==> src/rtl/fip_pkg.sv <==
// Shared 16.16 fixed-point types and divider tag layout.
// FIP_DIV_ZERO_SAT_EN adds divide-by-zero flags to the tag.
package fip_pkg;

    typedef logic signed [31:0] fip_t;

    localparam int   FRA_BITS = 16;
    localparam fip_t FIP_MIN  = 32'sh80000000;
    localparam fip_t FIP_MAX  = 32'sh7fffffff;
    localparam fip_t FIP_ONE  = fip_t'(1) <<< FRA_BITS;

    localparam int TAG_ID_W = 3;

`ifdef FIP_DIV_ZERO_SAT_EN
    typedef struct packed {
        logic [TAG_ID_W-1:0] id;
        logic                zero;
        logic                sign;
    } div_tag_t;
`else
    typedef struct packed {
        logic [TAG_ID_W-1:0] id;
    } div_tag_t;
`endif

    function automatic fip_t fip_sat(input logic sign);
        return sign ? FIP_MIN : FIP_MAX;
    endfunction

endpackage

==> src/rtl/fip_tag_fifo.sv <==
// In-order circular FIFO of divider tags with occupancy counter.
// Push and pop may occur in the same cycle.
module fip_tag_fifo
    import fip_pkg::*;
#(
    parameter int DEPTH = 64
) (
    input  logic     clk,
    input  logic     rst,
    input  logic     push,
    input  div_tag_t push_tag,
    input  logic     pop,
    output div_tag_t head,
    output logic     empty,
    output logic     full_thr
);

    localparam int AW = $clog2(DEPTH);

    logic [AW-1:0] wr_q, wr_d;
    logic [AW-1:0] rd_q, rd_d;
    logic [AW:0]   cnt_q, cnt_d;
    div_tag_t      mem_q [DEPTH];

    always_comb begin
        wr_d  = wr_q + AW'(push);
        rd_d  = rd_q + AW'(pop);
        cnt_d = cnt_q + (AW+1)'(push) - (AW+1)'(pop);
    end

    always_ff @(posedge clk or posedge rst) begin
        if (rst) begin
            wr_q  <= '0;
            rd_q  <= '0;
            cnt_q <= '0;
        end else begin
            wr_q  <= wr_d;
            rd_q  <= rd_d;
            cnt_q <= cnt_d;
        end
    end

    // Storage needs no reset: only entries below the count are read.
    always_ff @(posedge clk) begin
        if (push) begin
            mem_q[wr_q] <= push_tag;
        end
    end

    assign head     = mem_q[rd_q];
    assign empty    = (cnt_q == '0);
    assign full_thr = (cnt_q >= (AW+1)'(DEPTH - 1));

endmodule

==> src/rtl/fip_div_sched.sv <==
// Round-robin scheduler sharing one pipelined 16.16 divider.
// FIP_DIV_ZERO_SAT_EN saturates divide-by-zero results.
module fip_div_sched
    import fip_pkg::*;
#(
    parameter int N_REQ       = 4,
    parameter int DIV_LATENCY = 50,
    parameter int TAG_DEPTH   = 64,
    parameter int ID_W        = $clog2(N_REQ)
) (
    input  logic               i_clk,
    input  logic               i_rst,
    input  logic [N_REQ-1:0]   i_req_valid,
    input  logic [N_REQ*32-1:0] i_req_x,
    input  logic [N_REQ*32-1:0] i_req_y,
    output logic [N_REQ-1:0]   o_req_ready,
    output logic               o_div_en,
    output logic [31:0]        o_div_x,
    output logic [31:0]        o_div_y,
    input  logic [31:0]        i_div_z,
    input  logic               i_div_valid,
    output logic [N_REQ-1:0]   o_rsp_valid,
    output logic [31:0]        o_rsp_z,
    output logic               o_busy,
    output logic               o_err
);

    if (TAG_DEPTH < DIV_LATENCY + 1 || N_REQ < 2 || N_REQ > 8) begin : g_bad_cfg
        $error("fip_div_sched: unsupported parameter set");
    end

    logic [ID_W-1:0]  ptr_q, ptr_d;
    logic             gnt_found;
    logic [ID_W-1:0]  gnt_id;
    logic             accept;
    fip_t             x_sel, y_sel;

    logic             full_thr, empty, pop;
    div_tag_t         head, push_tag;

    logic             div_en_q, div_en_d;
    fip_t             div_x_q, div_x_d;
    fip_t             div_y_q, div_y_d;
    logic [N_REQ-1:0] rsp_valid_q, rsp_valid_d;
    fip_t             rsp_z_q, rsp_z_d;
    logic             err_q, err_d;

    // First valid requester at or after the pointer, wrapping.
    always_comb begin
        logic [ID_W:0] idx;
        idx       = '0;
        gnt_found = 1'b0;
        gnt_id    = '0;
        for (int i = 0; i < N_REQ; i++) begin
            idx = {1'b0, ptr_q} + (ID_W+1)'(i);
            if (idx >= (ID_W+1)'(N_REQ)) begin
                idx = idx - (ID_W+1)'(N_REQ);
            end
            if (!gnt_found && i_req_valid[idx[ID_W-1:0]]) begin
                gnt_found = 1'b1;
                gnt_id    = idx[ID_W-1:0];
            end
        end
    end

    assign accept = gnt_found && !full_thr;
    assign x_sel  = i_req_x[32*int'(gnt_id) +: 32];
    assign y_sel  = i_req_y[32*int'(gnt_id) +: 32];
    assign pop    = i_div_valid && !empty;

    always_comb begin
        for (int k = 0; k < N_REQ; k++) begin
            o_req_ready[k] = accept && (gnt_id == ID_W'(k));
        end
    end

    always_comb begin
        ptr_d    = ptr_q;
        div_en_d = accept;
        div_x_d  = div_x_q;
        div_y_d  = div_y_q;
        push_tag = '0;
        push_tag.id = TAG_ID_W'(gnt_id);
        if (accept) begin
            ptr_d   = (int'(gnt_id) == N_REQ - 1) ? '0 : gnt_id + ID_W'(1);
            div_x_d = x_sel;
            div_y_d = y_sel;
`ifdef FIP_DIV_ZERO_SAT_EN
            // Zero divisors still occupy a slot so ordering is preserved.
            push_tag.zero = (y_sel == '0);
            push_tag.sign = x_sel[31];
            if (y_sel == '0) begin
                div_y_d = FIP_ONE;
            end
`endif
        end
    end

    always_comb begin
        for (int k = 0; k < N_REQ; k++) begin
            rsp_valid_d[k] = pop && (head.id == TAG_ID_W'(k));
        end
        rsp_z_d = rsp_z_q;
        if (pop) begin
            rsp_z_d = i_div_z;
`ifdef FIP_DIV_ZERO_SAT_EN
            if (head.zero) begin
                rsp_z_d = fip_sat(head.sign);
            end
`endif
        end
        err_d = err_q || (i_div_valid && empty);
    end

    always_ff @(posedge i_clk or posedge i_rst) begin
        if (i_rst) begin
            ptr_q       <= '0;
            div_en_q    <= 1'b0;
            div_x_q     <= '0;
            div_y_q     <= '0;
            rsp_valid_q <= '0;
            rsp_z_q     <= '0;
            err_q       <= 1'b0;
        end else begin
            ptr_q       <= ptr_d;
            div_en_q    <= div_en_d;
            div_x_q     <= div_x_d;
            div_y_q     <= div_y_d;
            rsp_valid_q <= rsp_valid_d;
            rsp_z_q     <= rsp_z_d;
            err_q       <= err_d;
        end
    end

    fip_tag_fifo #(
        .DEPTH (TAG_DEPTH)
    ) u_tag_fifo (
        .clk      (i_clk),
        .rst      (i_rst),
        .push     (accept),
        .push_tag (push_tag),
        .pop      (pop),
        .head     (head),
        .empty    (empty),
        .full_thr (full_thr)
    );

    assign o_div_en    = div_en_q;
    assign o_div_x     = div_x_q;
    assign o_div_y     = div_y_q;
    assign o_rsp_valid = rsp_valid_q;
    assign o_rsp_z     = rsp_z_q;
    assign o_busy      = !empty;
    assign o_err       = err_q;

endmodule

==> config.mk <==
export PLATFORM = asap7
export DESIGN_NAME = fip_div_sched
export DESIGN_NICKNAME = d
export VERILOG_FILES = /design/src/rtl/fip_pkg.sv /design/src/rtl/fip_tag_fifo.sv /design/src/rtl/fip_div_sched.sv
export SDC_FILE = /design/constraint.sdc
export NUM_CORES = 1
export LEC_CHECK = 0
export BUFFER_PORTS_ARGS = -buffer_cell BUFx2_ASAP7_75t_R
export CAP_MARGIN = 20
export CORE_MARGIN = 1.5
export CORE_UTILIZATION = 38
export CORNER = BC
export CTS_BUF_LIST = BUFx16f_ASAP7_75t_R
export CTS_CLUSTER_SIZE = 28
export DETAILED_ROUTE_END_ITERATION = 16
export SYNTH_ARGS = -nofsm -noshare
export SYNTH_HDL_FRONTEND = slang
export SYNTH_HIERARCHICAL = 1
export SYNTH_MINIMUM_KEEP_SIZE = 0
export SYNTH_SLANG_ARGS = --single-unit
export TNS_END_PERCENT = 1
==> constraint.sdc <==
# times in ps, capacitances in fF
create_clock -name i_clk -period 830 [get_ports i_clk]
set_input_delay 41.5 -clock i_clk [delete_from_list [all_inputs] [get_ports i_clk]]
set_output_delay 41.5 -clock i_clk [all_outputs]
set_load 0.5 [all_outputs]
==> results of run 1 <==
-- synthesized netlist by cell type (all sizes together) --
library cell,instances
AND2,161
AND3,56
AND4,6
AND5,2
AO21,185
AO22,1
AO221,65
AO31,64
AO32,3
AO33,3
AOI21,2
AOI211,2
AOI221,1
BUF,190
DFFASRHQN,123
DFFHQN,192
FA,1
INV,225
NAND2,189
NOR2,101
OA21,108
OA211,213
OAI21,4
OR2,13
OR3,83
OR4,13
OR5,18
TIEHI,2
TIELO,1
XNOR2,17
XOR2,2
-- how the worst max path moves through the flow --
stage | startpoint | end | cells past startpoint
after floorplan | u_tag_fifo/cnt_q[1] | u_tag_fifo/cnt_q[4] | 15
final | u_tag_fifo/cnt_q[1] | u_tag_fifo/cnt_q[4] | 14
after global routing | u_tag_fifo/cnt_q[1] | u_tag_fifo/cnt_q[4] | 14
after global placement | u_tag_fifo/cnt_q[1] | u_tag_fifo/cnt_q[4] | 14
after detailed placement | u_tag_fifo/cnt_q[1] | u_tag_fifo/cnt_q[4] | 14
after CTS | u_tag_fifo/cnt_q[1] | u_tag_fifo/cnt_q[4] | 14
-- per-layer routing --
| metal | up-vias | routed length (µm) | share of wire |
|---|---|---|---|
| M1 | 7717 | - | - |
| M7 | - | 0 | 0 |
| M2 | 11255 | 2740 | 0.36 |
| M4 | 298 | 915 | 0.12 |
| M5 | 0 | 452 | 0.060 |
| M3 | 1430 | 3450 | 0.46 |
| M6 | 0 | 0 | 0 |
-- layout make-up --
class                           count  area (µm²)
Fill cell                        3533         389
Multi-Input combinational cell   1313         139
Timing Repair Buffer              445        32.7
Tie cell                          124        5.42
Sequential cell                   315         103
Tap cell                          243        7.09
Inverter                          225        10.1
Clock inverter                     14        1.49
Clock buffer                       22        7.06
-- cells by family (layout without fill, tap and decap cells) --
logic type	count (synthesis)	after routing
adders and majority gates	1	1
and+or+nand+nor	642	642
DFF	315	315
AOI/OAI and AO/OA	651	651
buffers and inverters	415	706
xor gates and xnor gates	19	19
other	3	124
-- stage by stage --
stage | cell area (µm²) | utilization | setup WS [ps] | hold slack [ps] | power [W]
2_1_floorplan | 273 | - | 468 | 34.7 | 0.00274
3_3_place_gp | 295 | 0.424 | 265 | 36.1 | 0.00294
3_5_place_dp | 295 | 0.424 | 256 | 36.3 | 0.00295
4_1_cts | 305 | 0.440 | 253 | 2.09 | 0.00343
5_1_grt | 305 | 0.440 | 228 | 4.23 | 0.00354
6_report | 305 | 0.440 | 250 | 8.81 | 0.00342
-- worst max-delay path, stage by stage (launching register included) --
cell         delay, ps
DFFASRHQNx1         62
AND3x1              27
AND2x2              17
AND2x2              16
AND3x1              20
INVx1               67
NAND2x1            131
INVx1               57
XNOR2x2             34
AND2x2              18
FAx1                30
OR4x1               32
INVx1                7
AO21x1              12
XNOR2x2             21
-- registers in the layout (all words and copies together), names as in the netlist --
signal            count
ptr_q                 2
o_rsp_z              32
u_tag_fifo/rd_q       6
u_tag_fifo/wr_q       6
o_err                 1
u_tag_fifo/mem_q    192
o_div_y              32
u_tag_fifo/cnt_q      7
o_div_en              1
o_div_x              32
o_rsp_valid           4
-- power by group through the flow --
stage	Clock (W)	Combinational (W)	Sequential, W
final	0.000474	0.00176	0.00119
after global routing	0.000495	0.00184	0.00120
after CTS	0.000479	0.00176	0.00119
after detailed placement	0	0.00175	0.00120
after global placement	0	0.00174	0.00120
after floorplan	0	0.00158	0.00115
==> metrics.cfg, run 1 <==
[critical_path]
r2r-end = u_tag_fifo/cnt_q[4]
arrival_ps = 623
worst-r2r-cell-count = 14
startpoint_type = flip-flop
critPathKind = flip-flop to flip-flop
rr_startpoint = u_tag_fifo/cnt_q[1]
crit_path_end_kind = flip-flop
rrSetupSlack_ps = 250
required_ps = 873
cp_max_fo = 36

[synth]
synth_area_leader_cell = DFFHQNx1
synthDistinctLibCells = 39
synthAdderAreaFrac = 0.000763
yosys-top-cells-area = DFFHQNx1 (21%), DFFASRHQNx1 (17%), OA211x2 (9.3%)
synth_top_area_share = 0.209
synth_comb_area_leader = compound AO/OA/AOI/OAI gates
synth_simple_gate_area_frac = 0.214
yosys_register_bits = 315
synth_area_per_cell_um2 = 0.131
synth_compound_area_frac = 0.294
yosys_warnings = 33
ys_seq_area_frac = 0.384
synth_area_um2 = 267
synth-xor-area-share = 0.0114
syn_inst = 2046

[clock_tree]
cts_resized = 0
path_clk_slew_ps = 13
post-cts-setup-buffers = 0
htree_levels = 1
clock_sinks = 315
clkLatencyLatePin_ps = 62
cts_tree = built
cts_hold_buf = 32
clock_path_buffers = 3
clockRootBuffer = BUFx16f
cts_buffers = 20

[min_path]
min-delay-start = i_div_z[10]
holdPathStages = 3
holdCritPathClass = input port to flip-flop
min_to = o_rsp_z[10]

[detailed_routing]
wl_per_cell_um = 2.80
drc_errors = 0
wl_um = 7560
antenna_left = 0
viasPerCell = 7.66
drt_iter0_markers = 533
vias = 20700
first_pass_iters = 5

[status]
status = finished clean

[sta]
finalCritPeriodShare = 0.699
maxSlewViolCount = 0
hold_viol_final = 0
tightest_slew_ps = 309
skew_ps = 7.88
slew_headroom = 0.0336
tns_ps = 0
max_freq_ghz = 1.72
min_period_ps = 580
rsz0062_at_grt = false
setup_violations = 0

[pwr]
intPower_w = 0.00214
power_frac_seq = 0.346
ir_worst_vdd_mv = 3.74
p_leak_nw = 171
powerDensity_nw_per_um2 = 11200
p_clk_frac = 0.138
combPwrFrac = 0.515
p_sw_w = 0.00128
p_sw_frac = 0.374

[finish]
layoutNonFillerInstCount = 2701
diodes = 0
fin_nets = 2740
layout_common_cells = BUFx2 (433), INVx1 (220), OA211x2 (213)
final_common_cell = BUFx2
drive_gt1_frac = 0.434
areaGrowthSynthToFinish_pct = 14.2

[die]
initial_core_util = 0.385
dieArea_um2 = 872
die_y_um = 29.5
fp.dieW_um = 29.5
rows = 97
ios = 402
coreArea_um2 = 694

[global_routing]
use_m2 = 0.223
grt.total_usage = 0.101
grt_busiest_layer = M2
grt_use_m4 = 0.0425
grt-ovfl-total = 0
grt_max_degree = 83
grt_pass1_vias = 18970
grt_util_m3 = 0.192
grt_pass1_wl_um = 11200

[placement]
dp_cells = 2633
hpwl_um = 5310
finalWeightedCongestion = 0.583
portBuffers = 401

[flow_run]
maxCapViolations = 0

Note: power is estimated with default switching activity, not from simulation.
==> run 2, diff against run 1 <==
--- a/config.mk
+++ b/config.mk
@@ -5,6 +5,7 @@
 export SDC_FILE = /design/constraint.sdc
 export NUM_CORES = 1
 export LEC_CHECK = 0
+export ABC_AREA = 1
 export BUFFER_PORTS_ARGS = -buffer_cell BUFx2_ASAP7_75t_R
 export CAP_MARGIN = 20
 export CORE_MARGIN = 1.5
==> constraint.sdc (replaced) <==
# times in ps, capacitances in fF
create_clock -name i_clk -period 495 [get_ports i_clk]
set_input_delay 24.75 -clock i_clk [delete_from_list [all_inputs] [get_ports i_clk]]
set_output_delay 24.75 -clock i_clk [all_outputs]
set_load 0.5 [all_outputs]
==> run 2 against run 1 <==
Compared with the run above: the run now ends with max-slew violations unresolved; final area grew 20%; utilization grew 4.0 points; global-route usage shrank 0.34 points; clock skew is 2.3 ps higher; die area is 9.3% higher; synthesized area up 10%; worst setup slack worse by 240 ps; wire length up 3.9%; largest cell class unchanged.
==> metrics.cfg, run 2 <==
[sta]
tightest_slew_ps = 331  ; +22.0 ps
hold_viol_final = 0  ; unchanged
max_freq_ghz = 2.07
slew_headroom = -0.0353  ; -0.0689
rsz0062_at_grt = false
setup_violations = 0  ; unchanged
skew_ps = 10.2  ; +2.34 ps
maxSlewViolCount = 26  ; +26
finalCritPeriodShare = 0.976
min_period_ps = 483
tns_ps = 0  ; unchanged

[finish]
layout_common_cells = BUFx2 (844), OAI21x1 (389), NAND2x1 (356)
largest-register = u_tag_fifo/mem_q
num-fill-cells = 3806  ; +7.7%
multiInputGateArea_um2 = 167  ; +20%
largest_reg_flops = 192  ; unchanged
drive_gt1_frac = 0.349  ; -0.0847
final_common_cell = BUFx2
areaGrowthSynthToFinish_pct = 24.4
diodes = 0  ; unchanged
final-seq-area_um2 = 103  ; unchanged
fin_nets = 3443  ; +26%

[global_routing]
grt_max_degree = 94  ; +13%
grt.total_usage = 0.0971  ; -0.00345
grt_pass1_wl_um = 12000  ; +7.5%
grt_pass1_vias = 22174  ; +17%
grt-ovfl-total = 0  ; unchanged

[synth]
synthMostInstantiatedCell = OAI21x1
yosys_warnings = 33  ; unchanged
yosys-top-cells-count = OAI21x1 (389), NAND2x1 (357), NOR2x1 (281)
synthDistinctLibCells = 40  ; +2.6%
ys_seq_area_frac = 0.348  ; -0.0361
synth_area_per_cell_um2 = 0.129  ; -1.6%
yosys_register_bits = 315  ; unchanged
synth_area_um2 = 295  ; +10%
async_reset_ff_frac = 0.390  ; unchanged
yosys-top-cells-area = DFFHQNx1 (19%), DFFASRHQNx1 (16%), OAI21x1 (15%)
synth_top_area_share = 0.190  ; -0.0197
synth_area_leader_cell = DFFHQNx1
synthFlopType = DFFHQNx1
syn_inst = 2294  ; +12%

[die]
rows = 102  ; +5.2%
fp.dieW_um = 30.9  ; +4.5%
ios = 402  ; unchanged
dieArea_um2 = 953  ; +9.3%
die_y_um = 30.9  ; +4.5%
coreArea_um2 = 766  ; +10%
initial_core_util = 0.385  ; about the same

[detailed_routing]
antenna_left = 0  ; unchanged
wl_per_cell_um = 2.30  ; -18%
first_pass_iters = 4  ; -1
drc_errors = 0  ; unchanged
m2_length_um = 2830  ; +3.2%
wl_um = 7850  ; +3.9%
drt_iter0_markers = 363  ; -32%
route.m3.wl_um = 3760  ; +9.0%
vias = 23262  ; +12%
wl_m4_um = 848  ; -7.3%
viasPerCell = 6.81  ; -11%

[clock_tree]
cts_tree = built
cts_resized = 0  ; unchanged
clockRootBuffer = BUFx16f
clkLatencyLatePin_ps = 64  ; +2 ps
clock_path_buffers = 3  ; unchanged
path_clk_slew_ps = 14  ; about the same
htree_levels = 1  ; unchanged
cts_buffers = 19  ; -5.0%
clock_sinks = 315  ; unchanged

[placement]
finalWeightedCongestion = 0.590  ; +1.1%
hpwl_um = 5560  ; +4.7%
portBuffers = 401  ; unchanged

[critical_path]
required_ps = 470  ; -403 ps
cp_cell_sequence = BUFx3 -> NAND2x1 -> NAND2x1 -> NOR2x1 -> AO21x2 -> INVx3 -> BUFx6f -> NAND2x1 -> NOR2x1 -> BUFx2
crit_path_end_kind = output port
startpoint_type = flip-flop
max_stage_delay_ps = 65  ; -66 ps
crit_path_frequent_cell = NAND2x1
critPathKind = flip-flop to output port
cp_max_fo = 71  ; +97%
crit_slowest_cell = NAND2x1
arrival_ps = 458  ; -165 ps

[status]
violations = max-slew violations
status = finished with violations

[min_path]
holdCritPathClass = input port to async pin

[flow_run]
maxCapViolations = 0  ; unchanged

## run 2: changes by cell type in the layout (fill, tap and decap cells not counted), moves of 81 or more
cell     previous run  this run
OA211x2           213         0
NAND3x1             0       127
BUFx2             433       844
NOR2x1            101       280
NAND2x1           189       356
AND2x2            159         6
AO21x1            185        88
OAI21x1             4       389
OR3x1              83         2
## run 2: final cells by class
type,instances,area share
timing repair buffer,873,0.177
sequential,315,0.279
tap,256,0.0203
inverter,249,0.0303
multi-input combinational,1561,0.454
tie,128,0.0152
clock buffer,22,0.0192
clock inverter,12,0.00456
## run 2: worst max-delay path: cells and delay by family (launching register included)
family | cells | cell delay, ps
AND/OR/NAND/NOR | 5 | 131
buffers and inverters | 4 | 92
flip-flops | 1 | 62
AO/OA/AOI/OAI | 1 | 52
## run 2: metal layers
metal  up-vias  global-route usage
M1        8986                   -
M2       12742               0.206
M3        1265               0.197
M4         267              0.0400
M5           2              0.0304
M6           0                   0
M7           -                   0
## run 2: path summary, 6_finish.rpt
check,start,to,slack [ps],cells after the start
worst max-delay path,ptr_q[0],o_req_ready[1],12,10
worst min register to register,u_tag_fifo/mem_q[55][1],u_tag_fifo/mem_q[55][1],46,2
worst max register to register,ptr_q[0],o_div_y[2],66,15
min in group i_clk,i_req_y[75],o_div_y[11],7,6
max in group asynchronous,i_rst,o_div_x[16],364,4
worst min-delay path,i_rst,o_rsp_valid[3],3,3
## run 2: what timing repair did
action | in CTS | in global routing
endpoints found under the hold margin | 140 | 0
setup buffers | 0 | 0
hold buffers | 443 | 0
## run 2: cells by family (layout without fill, tap and decap cells)
logic type / count (synthesis) / after routing / share of synthesized area
AO/OA/AOI/OAI: 692 / 692 / 0.267
other: 3 / 128 / 0.000445
buffers and inverters: 415 / 1156 / 0.0869
XOR/XNOR: 24 / 24 / 0.0131
AND/OR/NAND/NOR: 844 / 844 / 0.284
flip-flops: 315 / 315 / 0.348
adder cells (fa/ha/maj): 1 / 1 / 0.000692
## run 2: through the flow
stage / hold WS, ps / area, µm² / std cells / utilization / worst slack, ps
floorplan: 35.9 / 301 / 2419 / - / 174
global placement: 45.5 / 326 / 2939 / 0.426 / 95.9
detailed placement: 45.3 / 326 / 2939 / 0.426 / 109
CTS: 0.428 / 367 / 3416 / 0.480 / 34.0
global route: 4.56 / 367 / 3416 / 0.480 / 1.10
finish: 2.54 / 367 / 3416 / 0.480 / 12.0
Power of run 2 is left out: the tool's default activity adds up to more than one toggle a clock period on the data nets, which glitch-free logic cannot reach.
==> run 3, diff against run 2 <==
--- a/config.mk
+++ b/config.mk
@@ -6,7 +6,7 @@
 export NUM_CORES = 1
 export LEC_CHECK = 0
 export ABC_AREA = 1
-export BUFFER_PORTS_ARGS = -buffer_cell BUFx2_ASAP7_75t_R
+export BUFFER_PORTS_ARGS = -buffer_cell BUFx4_ASAP7_75t_R
 export CAP_MARGIN = 20
 export CORE_MARGIN = 1.5
 export CORE_UTILIZATION = 38
==> run 3 against run 2 <==
Compared with the run above: the run still ends with max-slew violations unresolved; first-iteration DRC count down 11%; clock skew shrank 1.9 ps; maximum frequency increased by 3.2%; wire length grew 3.1%; final area hardly changed; flip-flop and latch count did not move; critical path depth unchanged; critical path type unchanged; critical endpoint unchanged; largest cell class unchanged.
==> metrics.cfg, run 3 (synthesized netlist as in run 2, its figures left out) <==
[status]
status = finished with violations
violations = max-slew violations

[critical_path]
max_stage_delay_ps = 76  ; +11 ps
startpoint_type = flip-flop
arrival_ps = 443  ; -15 ps
required_ps = 470  ; about the same
cp_max_fo = 70  ; -1.4%
r2r-end = o_div_x[23]
crit_path_end_kind = output port
rr_startpoint = ptr_q[0]
worst-r2r-cell-count = 14  ; -1
cp_cell_sequence = BUFx3 -> NAND2x1 -> NAND2x1 -> NOR2x1 -> AO21x2 -> INVx3 -> BUFx6f -> NAND2x1 -> NOR2x1 -> BUFx4
rrSetupSlack_ps = 56  ; -9 ps
critPathKind = flip-flop to output port
crit_path_frequent_cell = NAND2x1
crit_slowest_cell = NAND2x1

[clock_tree]
clock_path_buffers = 3  ; unchanged
clock_sinks = 315  ; unchanged
htree_levels = 1  ; unchanged
clkLatencyLatePin_ps = 62  ; about the same
cts_resized = 0  ; unchanged
cts_tree = built
cts_buffers = 19  ; unchanged
clockRootBuffer = BUFx16f
path_clk_slew_ps = 15  ; about the same

[global_routing]
grt.total_usage = 0.100  ; +0.00299
grt-ovfl-total = 0  ; unchanged
grt_max_degree = 79  ; -16%
grt_pass1_vias = 21260  ; -4.1%
grt_pass1_wl_um = 12200  ; +1.2%

[placement]
hpwl_um = 5800  ; +4.5%
portBuffers = 401  ; unchanged
finalWeightedCongestion = 0.584  ; -1.0%

[die]
fp.dieW_um = 30.9  ; unchanged
rows = 102  ; unchanged
die_y_um = 30.9  ; unchanged
initial_core_util = 0.385  ; unchanged
coreArea_um2 = 766  ; unchanged
dieArea_um2 = 953  ; unchanged
ios = 402  ; unchanged

[detailed_routing]
route.m3.wl_um = 3860  ; +2.6%
vias = 22351  ; -3.9%
wl_um = 8100  ; +3.1%
wl_m4_um = 876  ; +3.3%
drt_iter0_markers = 322  ; -11%
wl_per_cell_um = 2.48  ; +7.8%
first_pass_iters = 4  ; unchanged
m2_length_um = 2930  ; +3.6%
antenna_left = 0  ; unchanged
viasPerCell = 6.84  ; +0.50%
drc_errors = 0  ; unchanged

[sta]
tns_ps = 0  ; unchanged
finalCritPeriodShare = 0.945  ; -0.0307
max_freq_ghz = 2.14  ; +3.2%
skew_ps = 8.35  ; -1.88 ps
hold_viol_final = 0  ; unchanged
tightest_slew_ps = 322  ; -9.70 ps
setup_violations = 0  ; unchanged
rsz0062_at_grt = false
min_period_ps = 468  ; -15.2 ps
maxSlewViolCount = 8  ; -69%
slew_headroom = -0.00502  ; +0.0303

[finish]
largest_reg_flops = 192  ; unchanged
fin_nets = 3293  ; -4.4%
drive_gt1_frac = 0.316  ; -0.0334
areaGrowthSynthToFinish_pct = 24.5  ; about the same
final_common_cell = BUFx4
num-fill-cells = 3926  ; +3.2%
diodes = 0  ; unchanged
largest-register = u_tag_fifo/mem_q
layout_common_cells = BUFx4 (401), OAI21x1 (389), NAND2x1 (356)

[min_path]
min_to = o_div_x[11]
holdCritPathClass = input port to flip-flop
holdPathStages = 6
min-delay-start = i_req_x[75]

[flow_run]
maxCapViolations = 0  ; unchanged

-- run 3: per-stage QoR --
step / utilization / cells / setup slack, ps / instance area, µm² / hold slack, ps
floorplan: - / 2419 / 174 / 301 / 35.9
global placement: 0.442 / 2941 / 135 / 339 / 45.3
detailed placement: 0.442 / 2941 / 127 / 339 / 45.2
CTS: 0.480 / 3266 / 82.7 / 367 / 0.0781
global route: 0.480 / 3266 / 19.5 / 367 / 4.91
finish: 0.480 / 3266 / 27.2 / 367 / 7.15
-- run 3: area by class of cell --
class	count	area (µm²)	area share
Timing Repair Buffer	723	66.1	0.180
Multi-Input combinational cell	1561	167	0.454
Sequential cell	315	103	0.279
Clock inverter	13	0.962	0.00262
Inverter	249	11.1	0.0303
Tie cell	128	5.60	0.0152
Clock buffer	21	6.74	0.0183
Tap cell	256	7.46	0.0203
-- run 3: layer usage --
metal  up-vias  part of all wire  track usage
M7           -                 0            0
M6           0                 0            0
M5           2             0.053       0.0317
M4         260              0.11       0.0431
M3        1189              0.48        0.201
M2       12215              0.36        0.213
M1        8685                 -            -
-- run 3: how the worst max path moves through the flow --
stage | startpoint | end | depth (start not counted)
2_1_floorplan | u_tag_fifo/cnt_q[1] | u_tag_fifo/cnt_q[6] | 12
3_3_place_gp | ptr_q[0] | o_div_y[22] | 12
3_5_place_dp | ptr_q[0] | o_div_y[20] | 12
4_1_cts | ptr_q[0] | o_req_ready[0] | 11
5_1_grt | ptr_q[0] | o_req_ready[1] | 10
6_report | ptr_q[0] | o_req_ready[1] | 10
-- run 3: timing repair --
action / 4_1_cts / 5_1_grt
hold buffers: 291 / 0
setup buffers: 0 / 0
hold endpoints to repair: 112 / 0
-- run 3: worst max-delay path, delay by kind of cell, from the launching register on --
family / cells / cell delay (ps)
simple gates: 5 / 147
flops: 1 / 45
buf+inv: 4 / 86
compound gates: 1 / 25
Power of run 3 is left out for the same reason.
